File: src/rtl/pmem_burst_ctrl.sv
// Line-to-burst responder: turns each 256-bit pmem read/write line request into
// one burst command plus BEATS data beats on the narrower memory port.
module pmem_burst_ctrl #(
  parameter int unsigned BEAT_WIDTH = 64
) (
  input  logic                  clk,
  input  logic                  reset,
  input  logic                  pmem_read,
  input  logic                  pmem_write,
  input  logic [31:0]           pmem_address,
  input  logic [255:0]          pmem_wdata,
  output logic                  pmem_resp,
  output logic [255:0]          pmem_rdata,
  output logic                  mem_cmd_valid,
  input  logic                  mem_cmd_ready,
  output logic                  mem_cmd_write,
  output logic [31:0]           mem_cmd_addr,
  input  logic                  mem_rvalid,
  input  logic [BEAT_WIDTH-1:0] mem_rdata,
  output logic                  mem_wvalid,
  input  logic                  mem_wready,
  output logic [BEAT_WIDTH-1:0] mem_wdata,
  input  logic                  mem_bvalid
);

  localparam int unsigned LINE_W   = 256;
  localparam int unsigned ADDR_W   = 32;
  localparam int unsigned OFFSET_W = 5;
  localparam int unsigned BEATS    = LINE_W / BEAT_WIDTH;
  localparam int unsigned BEAT_CW  = $clog2(BEATS);
  localparam int unsigned LOG_BW   = $clog2(BEAT_WIDTH);
  localparam int unsigned OFF_W    = BEAT_CW + LOG_BW;

  typedef enum logic [2:0] {
    IDLE,
    CMD,
    RDATA,
    WDATA,
    WACK,
    RESP,
    GAP
  } state_t;

  state_t              state;
  logic [BEAT_CW-1:0]  beat;
  logic [BEAT_CW-1:0]  beat_nxt;
  logic                last_beat;
  logic [LINE_W-1:0]   rline;
  logic [LINE_W-1:0]   wline;
  logic [LINE_W-1:0]   line_fill;
  logic [OFF_W-1:0]    rd_off;
  logic [OFF_W-1:0]    wr_off;
  logic                addr_unused;

  // Line offset bits carry no meaning on the burst port.
  assign addr_unused = ^pmem_address[OFFSET_W-1:0];

  assign beat_nxt  = beat + BEAT_CW'(1);
  assign last_beat = (beat == BEAT_CW'(BEATS - 1));
  assign rd_off    = {beat, LOG_BW'(0)};
  assign wr_off    = {beat_nxt, LOG_BW'(0)};

  // Read line with the current beat merged in, so the final beat lands in pmem_rdata.
  always_comb begin
    line_fill = rline;
    line_fill[rd_off +: BEAT_WIDTH] = mem_rdata;
  end

  always_ff @(posedge clk) begin
    if (reset) begin
      state         <= IDLE;
      beat          <= '0;
      rline         <= '0;
      wline         <= '0;
      pmem_resp     <= 1'b0;
      pmem_rdata    <= '0;
      mem_cmd_valid <= 1'b0;
      mem_cmd_write <= 1'b0;
      mem_cmd_addr  <= '0;
      mem_wvalid    <= 1'b0;
      mem_wdata     <= '0;
    end else begin
      case (state)
        IDLE: begin
          if (pmem_read || pmem_write) begin
            // Read has priority when both requests are raised together.
            mem_cmd_write <= ~pmem_read;
            mem_cmd_addr  <= {pmem_address[ADDR_W-1:OFFSET_W], OFFSET_W'(0)};
            if (!pmem_read) begin
              wline <= pmem_wdata;
            end
            beat          <= '0;
            mem_cmd_valid <= 1'b1;
            state         <= CMD;
          end
        end

        CMD: begin
          if (mem_cmd_ready) begin
            mem_cmd_valid <= 1'b0;
            if (mem_cmd_write) begin
              mem_wvalid <= 1'b1;
              mem_wdata  <= wline[BEAT_WIDTH-1:0];
              state      <= WDATA;
            end else begin
              state <= RDATA;
            end
          end
        end

        RDATA: begin
          if (mem_rvalid) begin
            rline[rd_off +: BEAT_WIDTH] <= mem_rdata;
            beat                        <= beat_nxt;
            if (last_beat) begin
              pmem_rdata <= line_fill;
              pmem_resp  <= 1'b1;
              state      <= RESP;
            end
          end
        end

        WDATA: begin
          if (mem_wready) begin
            beat <= beat_nxt;
            if (last_beat) begin
              mem_wvalid <= 1'b0;
              state      <= WACK;
            end else begin
              mem_wdata <= wline[wr_off +: BEAT_WIDTH];
            end
          end
        end

        WACK: begin
          if (mem_bvalid) begin
            pmem_resp <= 1'b1;
            state     <= RESP;
          end
        end

        RESP: begin
          pmem_resp <= 1'b0;
          state     <= GAP;
        end

        // Dead cycle so the initiator's request has dropped before IDLE samples again.
        GAP: begin
          state <= IDLE;
        end

        default: begin
          state <= IDLE;
        end
      endcase
    end
  end

endmodule

File: config.mk
export PLATFORM = asap7
export DESIGN_NAME = pmem_burst_ctrl
export DESIGN_NICKNAME = d
export VERILOG_FILES = /design/src/rtl/pmem_burst_ctrl.sv
export SDC_FILE = /design/constraint.sdc
export NUM_CORES = 2
export LEC_CHECK = 0
export BUFFER_PORTS_ARGS = -buffer_cell BUFx2_ASAP7_75t_R
export CAP_MARGIN = 25
export CORE_UTILIZATION = 50
export CORNER = BC
export DETAILED_ROUTE_END_ITERATION = 8
export HOLD_SLACK_MARGIN = 12.0
export PLACE_DENSITY = 0.74
export SLEW_MARGIN = 15
export SYNTH_ARGS = -nofsm -noshare
export SYNTH_HDL_FRONTEND = slang
export SYNTH_SLANG_ARGS = --single-unit
File: constraint.sdc
# times in ps, capacitances in fF
create_clock -name clk -period 250 [get_ports clk]
set_input_delay 50 -clock clk [delete_from_list [all_inputs] [get_ports clk]]
set_output_delay 50 -clock clk [all_outputs]
set_load 1 [all_outputs]
File: asap7_excerpts/config.mk
# Excerpt of asap7/config.mk
# A value set with ?= is a default, which the design's own settings replace.
export DONT_USE_CELLS          = *x1p*_ASAP7* *xp*_ASAP7*
export DONT_USE_CELLS          += SDF* ICG*
export MIN_ROUTING_LAYER       ?= M2
export MIN_CLK_ROUTING_LAYER   ?= M4
export MAX_ROUTING_LAYER       ?= M7
File: asap7_excerpts/tech.lef
# Excerpt of asap7/lef/asap7_tech_1x_201209.lef
LAYER M2
  TYPE ROUTING ;
  DIRECTION HORIZONTAL ;
  WIDTH 0.018 ;
  PITCH 0.045 0.036 ;
END M2
LAYER M3
  TYPE ROUTING ;
  DIRECTION VERTICAL ;
  PITCH 0.036 ;
  WIDTH 0.018 ;
END M3
LAYER M4
  TYPE ROUTING ;
  DIRECTION HORIZONTAL ;
  PITCH 0.048 ;
  WIDTH 0.024 ;
END M4
LAYER M5
  TYPE ROUTING ;
  DIRECTION VERTICAL ;
  PITCH 0.048 ;
  WIDTH 0.024 ;
END M5
LAYER M6
  TYPE ROUTING ;
  DIRECTION HORIZONTAL ;
  PITCH 0.064 ;
  WIDTH 0.032 ;
END M6
LAYER M7
  TYPE ROUTING ;
  DIRECTION VERTICAL ;
  PITCH 0.064 ;
  WIDTH 0.032 ;
  TYPE ROUTING ;
  DIRECTION VERTICAL ;
END M7
# Excerpt of asap7/lef/asap7sc7p5t_28_R_1x_220121a.lef
SITE asap7sc7p5t
  CLASS CORE ;
  SIZE 0.054 BY 0.270 ;
END asap7sc7p5t
File: asap7_excerpts/setRC.tcl
# Excerpt of asap7/setRC.tcl
# kohm/um and fF/um, for estimates until the routed wires are extracted.
set_layer_rc -layer M2 -resistance 4.62311E-02 -capacitance 1.84542E-01
set_layer_rc -layer M3 -resistance 3.63251E-02 -capacitance 1.53955E-01
set_layer_rc -layer M4 -resistance 2.03083E-02 -capacitance 1.89434E-01
set_layer_rc -layer M5 -resistance 1.93005E-02 -capacitance 1.71593E-01
set_layer_rc -layer M6 -resistance 1.18619E-02 -capacitance 1.76146E-01
set_layer_rc -layer M7 -resistance 1.25311E-02 -capacitance 1.47030E-01
set_wire_rc -signal -resistance 3.23151E-02 -capacitance 1.73323E-01
set_wire_rc -clock -resistance 5.13971E-02 -capacitance 1.44549E-01
File: asap7_excerpts/cells.lib
/* Parts of the Liberty data used for synthesis and timing (excerpt, values as in the source).
   Cells: for some kinds of gate, the type with the most instances after synthesis. It also covers
   part of the worst setup path after layout. Delay tables are given for some arcs of that path.
   Where several tables fit an arc's edges, the slowest sets its delay; tables that set no delay on
   this path are left out. The other tables are samples, cut to their first index points. All files
   have the units and conditions of the first. Everything else is left out. */
/* asap7/lib/NLDM/asap7sc7p5t_AO_RVT_FF_nldm_211120.lib.gz */
library (asap7sc7p5t_AO_RVT_FF_nldm_211120) {
  delay_model : table_lookup;
  capacitive_load_unit (1,ff);
  leakage_power_unit : "1pW";
  time_unit : "1ps";
  voltage_unit : "1V";
  input_threshold_pct_fall : 50;
  input_threshold_pct_rise : 50;
  nom_temperature : 0;
  nom_voltage : 0.77;
  output_threshold_pct_fall : 50;
  output_threshold_pct_rise : 50;
  slew_lower_threshold_pct_fall : 10;
  slew_lower_threshold_pct_rise : 10;
  slew_upper_threshold_pct_fall : 90;
  slew_upper_threshold_pct_rise : 90;
  operating_conditions (PVT_0P77V_0C) {
    process : 1;
    temperature : 0;
    voltage : 0.77;
  }
  lu_table_template (delay_template_7x7_x1) {
    variable_1 : input_net_transition;
    variable_2 : total_output_net_capacitance;
  }
  cell (AO21x1_ASAP7_75t_R) {
    area : 0.08748;
    leakage_power () {
      value : 82.0151;
    }
    pin (Y) {
      direction : output;
      function : "(A1 * A2) + (B)";
    }
    pin (A1) {
      direction : input;
      capacitance : 0.620008;
      rise_capacitance : 0.620008;
      fall_capacitance : 0.611597;
    }
    pin (A2) {
      direction : input;
      capacitance : 0.634173;
      rise_capacitance : 0.634173;
      fall_capacitance : 0.634001;
    }
    pin (B) {
      direction : input;
      capacitance : 0.634463;
      rise_capacitance : 0.626818;
      fall_capacitance : 0.634463;
    }
  }
  cell (AO221x1_ASAP7_75t_R) {
    area : 0.1458;
    pin (Y) {
      direction : output;
      function : "(A1 * A2) + (B1 * B2) + (C)";
      timing () {
        related_pin : "B1";
        timing_sense : positive_unate;
        timing_type : combinational;
        when : "(A1 * !A2 * B2 * !C)";
        cell_rise (delay_template_7x7_x1) {
          index_1 ("5, 10, 20, 40, 80, 160, 320");
          index_2 ("0.72, 1.44, 2.88, 5.76, 11.52, 23.04, 46.08");
          values ( \
            "16.9394, 19.5447, 24.0049, 31.9737, 47.2413, 77.4579, 137.771", \
            "18.2913, 20.8882, 25.3343, 33.3167, 48.5885, 78.8107, 139.13", \
            "21.0983, 23.6875, 28.1323, 36.1227, 51.4039, 81.6317, 141.958", \
            "25.1362, 27.7753, 32.3348, 40.4466, 55.7583, 85.9857, 146.376", \
            "30.5283, 33.296, 37.9078, 46.0551, 61.5036, 91.8701, 152.227", \
            "37.722, 40.7389, 45.5452, 53.7971, 69.2089, 99.6078, 160.198", \
            "46.935, 50.4479, 55.7358, 64.2984, 79.8425, 110.167, 170.642" \
          );
        }
      }
    }
    pin (A1) {
      direction : input;
      capacitance : 0.524398;
      rise_capacitance : 0.51688;
      fall_capacitance : 0.524398;
    }
    pin (A2) {
      direction : input;
      capacitance : 0.490212;
      rise_capacitance : 0.487368;
      fall_capacitance : 0.490212;
    }
    pin (B1) {
      direction : input;
      capacitance : 0.570435;
      rise_capacitance : 0.570421;
      fall_capacitance : 0.570435;
    }
    pin (B2) {
      direction : input;
      capacitance : 0.537586;
      rise_capacitance : 0.537586;
      fall_capacitance : 0.532511;
    }
    pin (C) {
      direction : input;
      capacitance : 0.534412;
      rise_capacitance : 0.526688;
      fall_capacitance : 0.534412;
    }
  }
}
/* asap7/lib/NLDM/asap7sc7p5t_INVBUF_RVT_FF_nldm_220122.lib.gz */
library (asap7sc7p5t_INVBUF_RVT_FF_nldm_211120) {
  cell (INVx1_ASAP7_75t_R) {
    area : 0.04374;
    leakage_power () {
      value : 32.6162;
    }
    pin (Y) {
      direction : output;
      function : "!A";
    }
    pin (A) {
      direction : input;
      capacitance : 0.683716;
      rise_capacitance : 0.683678;
      fall_capacitance : 0.683716;
    }
  }
}
/* asap7/lib/NLDM/asap7sc7p5t_OA_RVT_FF_nldm_211120.lib.gz */
library (asap7sc7p5t_OA_RVT_FF_nldm_211120) {
  power_lut_template (power_template_7x7_x1) {
    variable_1 : input_transition_time;
    variable_2 : total_output_net_capacitance;
  }
  cell (OA211x2_ASAP7_75t_R) {
    area : 0.11664;
    leakage_power () {
      value : 109.87;
    }
    pin (Y) {
      direction : output;
      function : "(A1 * B * C) + (A2 * B * C)";
      internal_power () {
        related_pin : "C";
        when : "(!A1 * A2 * B)";
        rise_power (power_template_7x7_x1) {
          index_1 ("5, 10, 20");
          index_2 ("1.44, 2.88");
          values ( \
            "0.241871, 0.248194", \
            "0.239628, 0.245737", \
            "0.236844, 0.242005" \
          );
        }
      }
    }
    pin (A1) {
      direction : input;
      capacitance : 0.541166;
      rise_capacitance : 0.536639;
      fall_capacitance : 0.541166;
    }
    pin (A2) {
      direction : input;
      capacitance : 0.570419;
      rise_capacitance : 0.570067;
      fall_capacitance : 0.570419;
    }
    pin (B) {
      direction : input;
      capacitance : 0.437017;
      rise_capacitance : 0.437017;
      fall_capacitance : 0.430291;
    }
    pin (C) {
      direction : input;
      capacitance : 0.447261;
      rise_capacitance : 0.447261;
      fall_capacitance : 0.439142;
    }
  }
}
/* asap7/lib/NLDM/asap7sc7p5t_SIMPLE_RVT_FF_nldm_211120.lib.gz */
library (asap7sc7p5t_SIMPLE_RVT_FF_nldm_250407) {
  lu_table_template (delay_template_7x7) {
    variable_1 : input_net_transition;
    variable_2 : total_output_net_capacitance;
  }
  cell (AND2x2_ASAP7_75t_R) {
    area : 0.08748;
    pin (Y) {
      direction : output;
      function : "(A * B)";
      timing () {
        related_pin : "B";
        timing_sense : positive_unate;
        timing_type : combinational;
        cell_fall (delay_template_7x7) {
          index_1 ("5, 10, 20, 40, 80, 160, 320");
          index_2 ("1.44, 2.88, 5.76, 11.52, 23.04, 46.08, 92.16");
          values ( \
            "13.9294, 16.1726, 19.993, 26.9498, 40.448, 67.2566, 120.767", \
            "15.5715, 17.8149, 21.6388, 28.6146, 42.1023, 68.8939, 122.448", \
            "18.7696, 20.9977, 24.8384, 31.8057, 45.2973, 72.1149, 125.675", \
            "23.5796, 25.9486, 29.8863, 36.932, 50.426, 77.243, 130.764", \
            "30.38, 32.9329, 37.0757, 44.2087, 57.7727, 84.57, 138.107", \
            "40.1348, 43.0062, 47.404, 54.7516, 68.3536, 95.1079, 148.678", \
            "54.5025, 57.6843, 62.6229, 70.5026, 84.3015, 110.899, 164.382" \
          );
        }
      }
    }
    pin (A) {
      direction : input;
      capacitance : 0.565527;
      rise_capacitance : 0.565527;
      fall_capacitance : 0.554236;
    }
    pin (B) {
      direction : input;
      capacitance : 0.577011;
      rise_capacitance : 0.576139;
      fall_capacitance : 0.577011;
    }
  }
  cell (NAND2x1_ASAP7_75t_R) {
    area : 0.08748;
    cell_leakage_power : 73.0228;
    leakage_power () {
      value : 73.0228;
    }
    pin (Y) {
      direction : output;
      function : "(!A) + (!B)";
    }
    pin (A) {
      direction : input;
      capacitance : 1.07898;
      rise_capacitance : 1.07898;
      fall_capacitance : 1.04531;
    }
    pin (B) {
      direction : input;
      capacitance : 1.08055;
      rise_capacitance : 1.07894;
      fall_capacitance : 1.08055;
    }
  }
}
/* asap7/lib/NLDM/asap7sc7p5t_SEQ_RVT_FF_nldm_220123.lib */
library (asap7sc7p5t_SEQ_RVT_FF_nldm_220123) {
  power_lut_template (passive_power_template_7x1) {
    variable_1 : input_transition_time;
  }
  cell (DFFHQNx1_ASAP7_75t_R) {
    area : 0.2916;
    leakage_power () {
      value : 150.698;
    }
    pin (QN) {
      direction : output;
      function : "IQN";
    }
    pin (CLK) {
      direction : input;
      capacitance : 0.52201;
      rise_capacitance : 0.517449;
      fall_capacitance : 0.52201;
      internal_power () {
        when : "(!D * !QN)";
        fall_power (passive_power_template_7x1) {
          index_1 ("5, 10, 20");
          values ( \
            "0.729938, 0.724046, 0.718802" \
          );
        }
      }
    }
    pin (D) {
      direction : input;
      capacitance : 0.62135;
      rise_capacitance : 0.62135;
      fall_capacitance : 0.619256;
    }
    ff (IQN,IQNN) {
      clocked_on : "CLK";
      next_state : "!D";
    }
  }
}
# Word level (Yosys, flattened, before mapping)
# Index checks and enable logic that the tools add are counted.
# word_totals
word_cells	79
ff_bits	868
# classes
bitwise	1
addsub	2
n_reduce_logical	16
n_eq_ne	15
shift	3
muxes	31
# ops
operator	n
bitwise mux 256 bit	1
two-way mux 64 bit	4
variable shift 64 x 10 -> 256 bit (first input constant)	1
variable part select 256 x 9 -> 64 bit	1
variable part select 64 x 10 -> 256 bit	1
case mux 64 bit (2 select lines)	1
two-way mux 3 bit	7
inequality test 2 bit (second input constant)	9
case mux 3 bit (6 select lines)	1
two-way mux 1 bit	10
negator 8 -> 10 bit	1
AND reduction 5 bit	2
AND reduction 3 bit	3
AND reduction 4 bit	2
AND reduction 7 bit	1
equality test 3 x 2 -> 1 bit (second input constant)	2
equality test 3 bit (second input constant)	2
two-way mux 2 bit	3
case mux 2 bit (3 select lines)	1
nonzero test 3 bit	2
case mux 1 bit (2 select lines)	2
AND reduction 2 bit	2
nonzero test 2 bit	2
equality test 3 x 1 -> 1 bit (second input constant)	1
other kinds (6)	6

# Depth between registers and ports, before layout
# logic_depth
ltp_word	5
depth_mapped	9
mapped_depth_nobuf	5

# Worst setup path after synthesis
# No wires, ideal clock.
# synth_timing
path_kind	register to register
start	register state[1]
end	register mem_wdata[35]
required_ps	234.7
path_buffers	2
synth_period_minus_slack_ps	200.5
path_stages_with_launch	8
slack_ps	49.5
t_arrival_ps	185.2
setup_time_ps	15.3
cell_sequence	DFFHQNx1 -> INVx1 -> AND3x1 -> OAI21x1 -> BUFx2 -> BUFx2 -> NAND2x1 -> AND3x1
# synth_via
elab_chain_len	3
# synth_rtl
item	line_no	rtl
from (decl)	44	state_t state;
from (signal assigned)	71	state <= IDLE;
from (signal assigned)	94	state <= CMD;
from (signal assigned)	104	state <= WDATA;
equality test 3 x 2 -> 1 bit / equality test 3 x 1 -> 1 bit (equally long branches)	83	case (state)
inequality test 2 bit (no line) / nonzero test 2 bit (equally long branches)	--	
AND reduction 5 bit (no line)	--	
to (signal assigned)	103	mem_wdata <= wline[BEAT_WIDTH-1:0];
to (signal assigned)	130	mem_wdata <= wline[wr_off +: BEAT_WIDTH];
to (decl)	22	output logic [BEAT_WIDTH-1:0] mem_wdata,
# Several ways; a longest one is shown, not always the timed one.
# A chain may end at the register's enable or synchronous reset.

# Worst setup path after layout
# layout_timing
start	register beat[0]
end	register mem_wdata[46]
# layout_via
elab_chain_len	5
# layout_rtl
item	line_no	rtl
from (decl)	45	logic [BEAT_CW-1:0] beat;
from (signal assigned)	114	beat <= beat_nxt;
from (signal assigned)	125	beat <= beat_nxt;
adder 2 x 1 -> 2 bit	58	assign beat_nxt = beat + BEAT_CW'(1);
variable part select 256 x 9 -> 64 bit	130	
two-way mux 64 bit	126	if (last_beat) begin
two-way mux 64 bit	124	if (mem_wready) begin
case mux 64 bit (2 select lines)	83	
# Several ways; a longest one is shown, not always the timed one. The select of a mux whose other input is x is not followed.

# Use of the excerpt's cells after synthesis
# synth_cell_usage
cell	n	total_area_um2
DFFHQNx1	804	234.446
NAND2x1	581	50.826
OA211x2	478	55.754
INVx1	422	18.458
AO21x1	289	25.282
AND2x2	265	23.182
AO221x1	64	9.331
other types (18)	886	81.152
all cells	3789	498.432

# Cell delays on the worst setup path of the routed design
# Loads are pin plus wire capacitance. Wire resistance can move a delay away from a plain table lookup.
# layout_path_start
path_kind	register to register
launch_clk_at_ps	74.3
# layout_path_arcs
cell	arc	edges	wire_delay_in_ps	in_slew_ps	load_cap_fF	cell_delay_ps
DFFHQNx2	CLK to QN	rise to fall	0.0	13.6	9.13	58.2
BUFx6f	A to Y	fall to fall	1.4	39.5	59.78	26.6
AND2x2	B to Y	fall to fall	46.8	150.9	1.22	38.6
AO21x1	B to Y	fall to fall	0.2	11.0	1.38	18.2
OAI21x1	A2 to Y	fall to rise	0.2	11.6	0.94	9.7
AO221x1	B1 to Y	rise to rise	0.1	27.0	1.02	23.6
AND3x1	C to Y	rise to rise	0.1	12.4	0.67	17.9
# layout_path_end
t_arrival_ps	315.9
required_ps	313.4
slack_ps	-2.4

==> results by stage <==
Setup path:
- The first element of the critical path is beat[0].
- The reg-to-reg startpoint is beat[0].
- The critical path goes through BUFx6f -> AND2x2 -> AO21x1 -> OAI21x1 -> AO221x1 -> AND3x1.
- The startpoint-to-endpoint class of the critical path is reg2reg.
- The cell family with the largest share of critical-path delay is flip-flops.
- The worst setup path is launched from a flip-flop.
- The critical path's slowest cell is DFFHQNx2.
- Along the worst path, the maximum fanout reaches 66.
- At the worst endpoint, the required time is 313 ps.
- Together, buffers and inverters on the worst path number 1.
- On the worst path, the slowest cell contributes a delay of between 50 and 60 ps.
- The worst setup path is captured at a flip-flop.
- The data arrival time at the worst-slack endpoint is ~320 ps.

Yosys:
- Summed over all instances, the cell type with the most area after synthesis is DFFHQNx1.
- The compound-gate portion of the synthesized area is 0.2126.
- The area share of and/or/nand/nor cells after synthesis is 0.2213.
- For this run, the register share of the synthesized area comes to 0.4704.
- The portion of synthesized cell area occupied by the leading cell type is 0.4704.
- The xor-xnor portion of the synthesized cell area is 0.
- Synthesis inferred approximately 800 register bits.
- In this run the mean area of a mapped cell was about 0.13 um^2.
- The mapped cell area is about 500 um^2.
- The post-synthesis cell type count is 25.
- The combinational family with the most area after synthesis is simple AND/OR/NAND/NOR gates.
- The number of instances in the synthesized netlist is 3789.
- In the post-synthesis netlist, the biggest area contributors are DFFHQNx1 (47%), OA211x2 (11%), NAND2x1 (10%), AO21x1 (5.1%), AND2x2 (4.7%).
- The synthesized-area fraction occupied by adder cells is 0.
- For this run, the number of Yosys warnings is 1.

Routing:
- The detailed router's first-iteration violation count is between 1000 and 1500.
- After detailed routing, the average wire length per cell comes to between 2 and 2.5 um.
- The remaining design rule violation count is 0.
- Dividing the detail-routed via count by the number of cells gives about 7.
- The first-pass detailed-route iteration total is 4.
- The number of nets with antenna violations after routing is 0.
- The total vias in the final route is a little under 40000.
- The detailed-route wire length is between 10 and 15 mm.

Die:
- The floorplan die area is roughly 0.0011 mm^2.
- In this run the vertical extent of the chip is 33.57 um.
- The number of I/O pins is just over 700.
- The core box area is slightly below 0.001 mm^2.
- The horizontal extent of the die is around 34 um.
- The starting density of the core is 0.5046.
- The floorplan has approximately 120 rows.

Layout:
- After filler insertion, the fill cell instance count of the layout stands at 4384.
- After routing the design area is about 630 um^2.
- The relative area change from synthesis to final layout is 26.70%.
- The antenna cell count is 0.
- Of the cells placed in the final design, the portion with a size suffix greater than 1 is 0.5024.
- The most common cell after layout, fill and taps aside is BUFx2.
- The library cells used most frequently in the layout, excluding fill and tap cells, are BUFx2 (1625), DFFHQNx1 (802), NAND2x1 (581), OA211x2 (478), INVx1 (419).
- The final layout contains around 5600 nets.

Run status:
- The flow ran to the end, but the final reports show violations.
- The final reports fail on negative setup slack.

Timing:
- The relative max-transition margin is 0.5066.
- The final hold violation count is 0.
- The slew at the pin closest to its max-slew limit is 157.9 ps.
- In the finished design, the share of the clock period the worst path needs comes to 1.010.
- The clock skew after layout is around 9 ps.
- The highest achievable clock rate is slightly below 4000 MHz.
- After layout, the worst setup slack is -2.439 ps.
- The final-report setup violation count is 4.
- The final number of max-transition violations is 0.
- The total negative slack for setup checks is -4.019 ps.
- The smallest clock period supported by the final layout is computed as about 250 ps.

Job:
- The max capacitance violation total is 0.

Place:
- After legalization and detailed placement, the total HPWL measured around 8 mm.
- The weighted congestion reported at the end of routability-driven placement is 0.5659.
- During placement, the flow inserted port buffers numbering around 710.
- Before CTS, the worst setup slack after placement is approximately 18 ps.
- After detailed placement, the total cell area comes to 546.2 um^2.

Pwr:
- The share of total power dissipated in sequential elements is 0.450.
- The share of power burned in combinational logic is 0.283.
- Dividing total power by cell area gives a power density of about 22000 mW/mm^2.
- The internal portion of total power is ~0.010 W.
- The fraction of power consumed by the clock network is 0.268.
- The maximum vdd drop is 9.632 mV.
- In this run the static leakage power is 429.3 nW.
- The design draws 0.01389 W.
- The switching power is 0.003920 W.
- Of the total power, the share spent switching nets is 0.2823.

Global route:
- The via count of the first global-routing pass is 36008.
- In the global route stage, overall resource usage came out at 0.1305.
- The pin count of the biggest net entering global routing is roughly 110.
- Summed over all layers, the global routing overflow is 0.
- The first global-routing pass estimated between 15 and 20 mm of wire.

Clocking:
- The number of sinks driven by the clock tree is 804.
- The clock reaches the later pin of the worst-skew pair after between 70 and 80 ps.
- The total clock buffers created by CTS is 42.
- After clock tree synthesis, the clock-pin slew on the worst setup and hold paths is 17 ps.
- The CTS tree is done.
- The library cell used as clock root buffer is BUFx8.
- No sink is reached through more buffers than the 3 on the longest clock path.
- The H-tree depth is 2.

Worst hold path:
- The launch point of the worst hold path is mem_rdata[32].
- The path type of the worst min-delay path is in2reg.
[worst reg2reg max path, stage by stage (launching register included)]
cell,delay [ps]
DFFHQNx2,58
BUFx6f,28
AND2x2,85
AO21x1,18
OAI21x1,10
AO221x1,24
AND3x1,18
[worst paths after layout]
check | cells after the start | to | slack, ps
hold / removal | 5 | pmem_rdata[224] | 16
setup reg to reg | 6 | mem_wdata[46] | -2
hold reg to reg | 2 | mem_wdata[56] | 45
setup / recovery | 6 | mem_wdata[46] | -2
[metal layers]
metal  global-route usage  wire [um]  up-vias
M1                      -          -    15324
M2                 0.3073       4412    20814
M3                 0.2557       5806     3035
M4                0.04373       1840      489
M5                0.03319        541        8
M6                      0          4        0
M7                      0          0        -
[state kept, by name (all words and copies together) (netlist names), 2 cells and up]
name / flops
pmem_rdata: 256
wline: 256
rline: 192
mem_wdata: 64
mem_cmd_addr: 27
beat: 2
state: 3
[per-stage QoR]
stage                       util  hold slack, ps  std cells
after global routing      0.6394           12.11       5584
after floorplan                -           43.68       3793
after CTS                 0.6390           12.01       5580
after detailed placement  0.5530           44.57       4593
final                     0.6394           16.41       5584
after global placement    0.5530           44.72       4593
[power by group through the flow]
| stage | registers [W] | clock network, W | logic (W) |
|---|---|---|---|
| finish | 0.00625 | 0.00371 | 0.00392 |
| global route | 0.00627 | 0.00385 | 0.00407 |
| CTS | 0.00624 | 0.00372 | 0.00381 |
| detailed placement | 0.00640 | 0 | 0.00323 |
| global placement | 0.00640 | 0 | 0.00321 |
| floorplan | 0.00636 | 0 | 0.00279 |
[cell families (layout without fill, tap and decap cells)]
logic type	after synthesis	in the layout
flops	804	804
compound gates	974	974
simple gates	1258	1258
buf+inv	752	2252
other cells	1	5
[cell usage after synthesis, drive strengths merged]
| cell | instances |
|---|---|
| NOR2 | 261 |
| AO21 | 289 |
| OA21 | 74 |
| NAND2 | 581 |
| BUF | 330 |
| OAI21 | 65 |
| AND4 | 3 |
| TIELO | 1 |
| OR4 | 1 |
| AO221 | 64 |
| DFFHQN | 804 |
| INV | 422 |
| OR2 | 3 |
| AND5 | 3 |
| OA211 | 478 |
| AOI21 | 4 |
| AND3 | 71 |
| OR5 | 1 |
| AND2 | 265 |
| NOR3 | 1 |
| OR3 | 68 |
[timing repair]
| item | in CTS | in global routing |
|---|---|---|
| hold buffers | 912 | 3 |
| setup endpoints to repair | 0 | 145 |
| setup buffers | 0 | 1 |
| resized for setup | 0 | 4 |
| hold endpoints to repair | 540 | 3 |
[cell type report]
type,instances,area [um^2],area share
multi-input combinational,2232,216.9,0.3434
tap,291,8.486,0.01344
clock buffer,64,17.25,0.02731
tie,5,0.2187,0.0003463
inverter,422,18.55,0.02937
timing repair buffer,1755,134.5,0.2129
sequential,804,234.5,0.3713
clock inverter,11,1.196,0.001893
(Power assumes the default switching activity.)
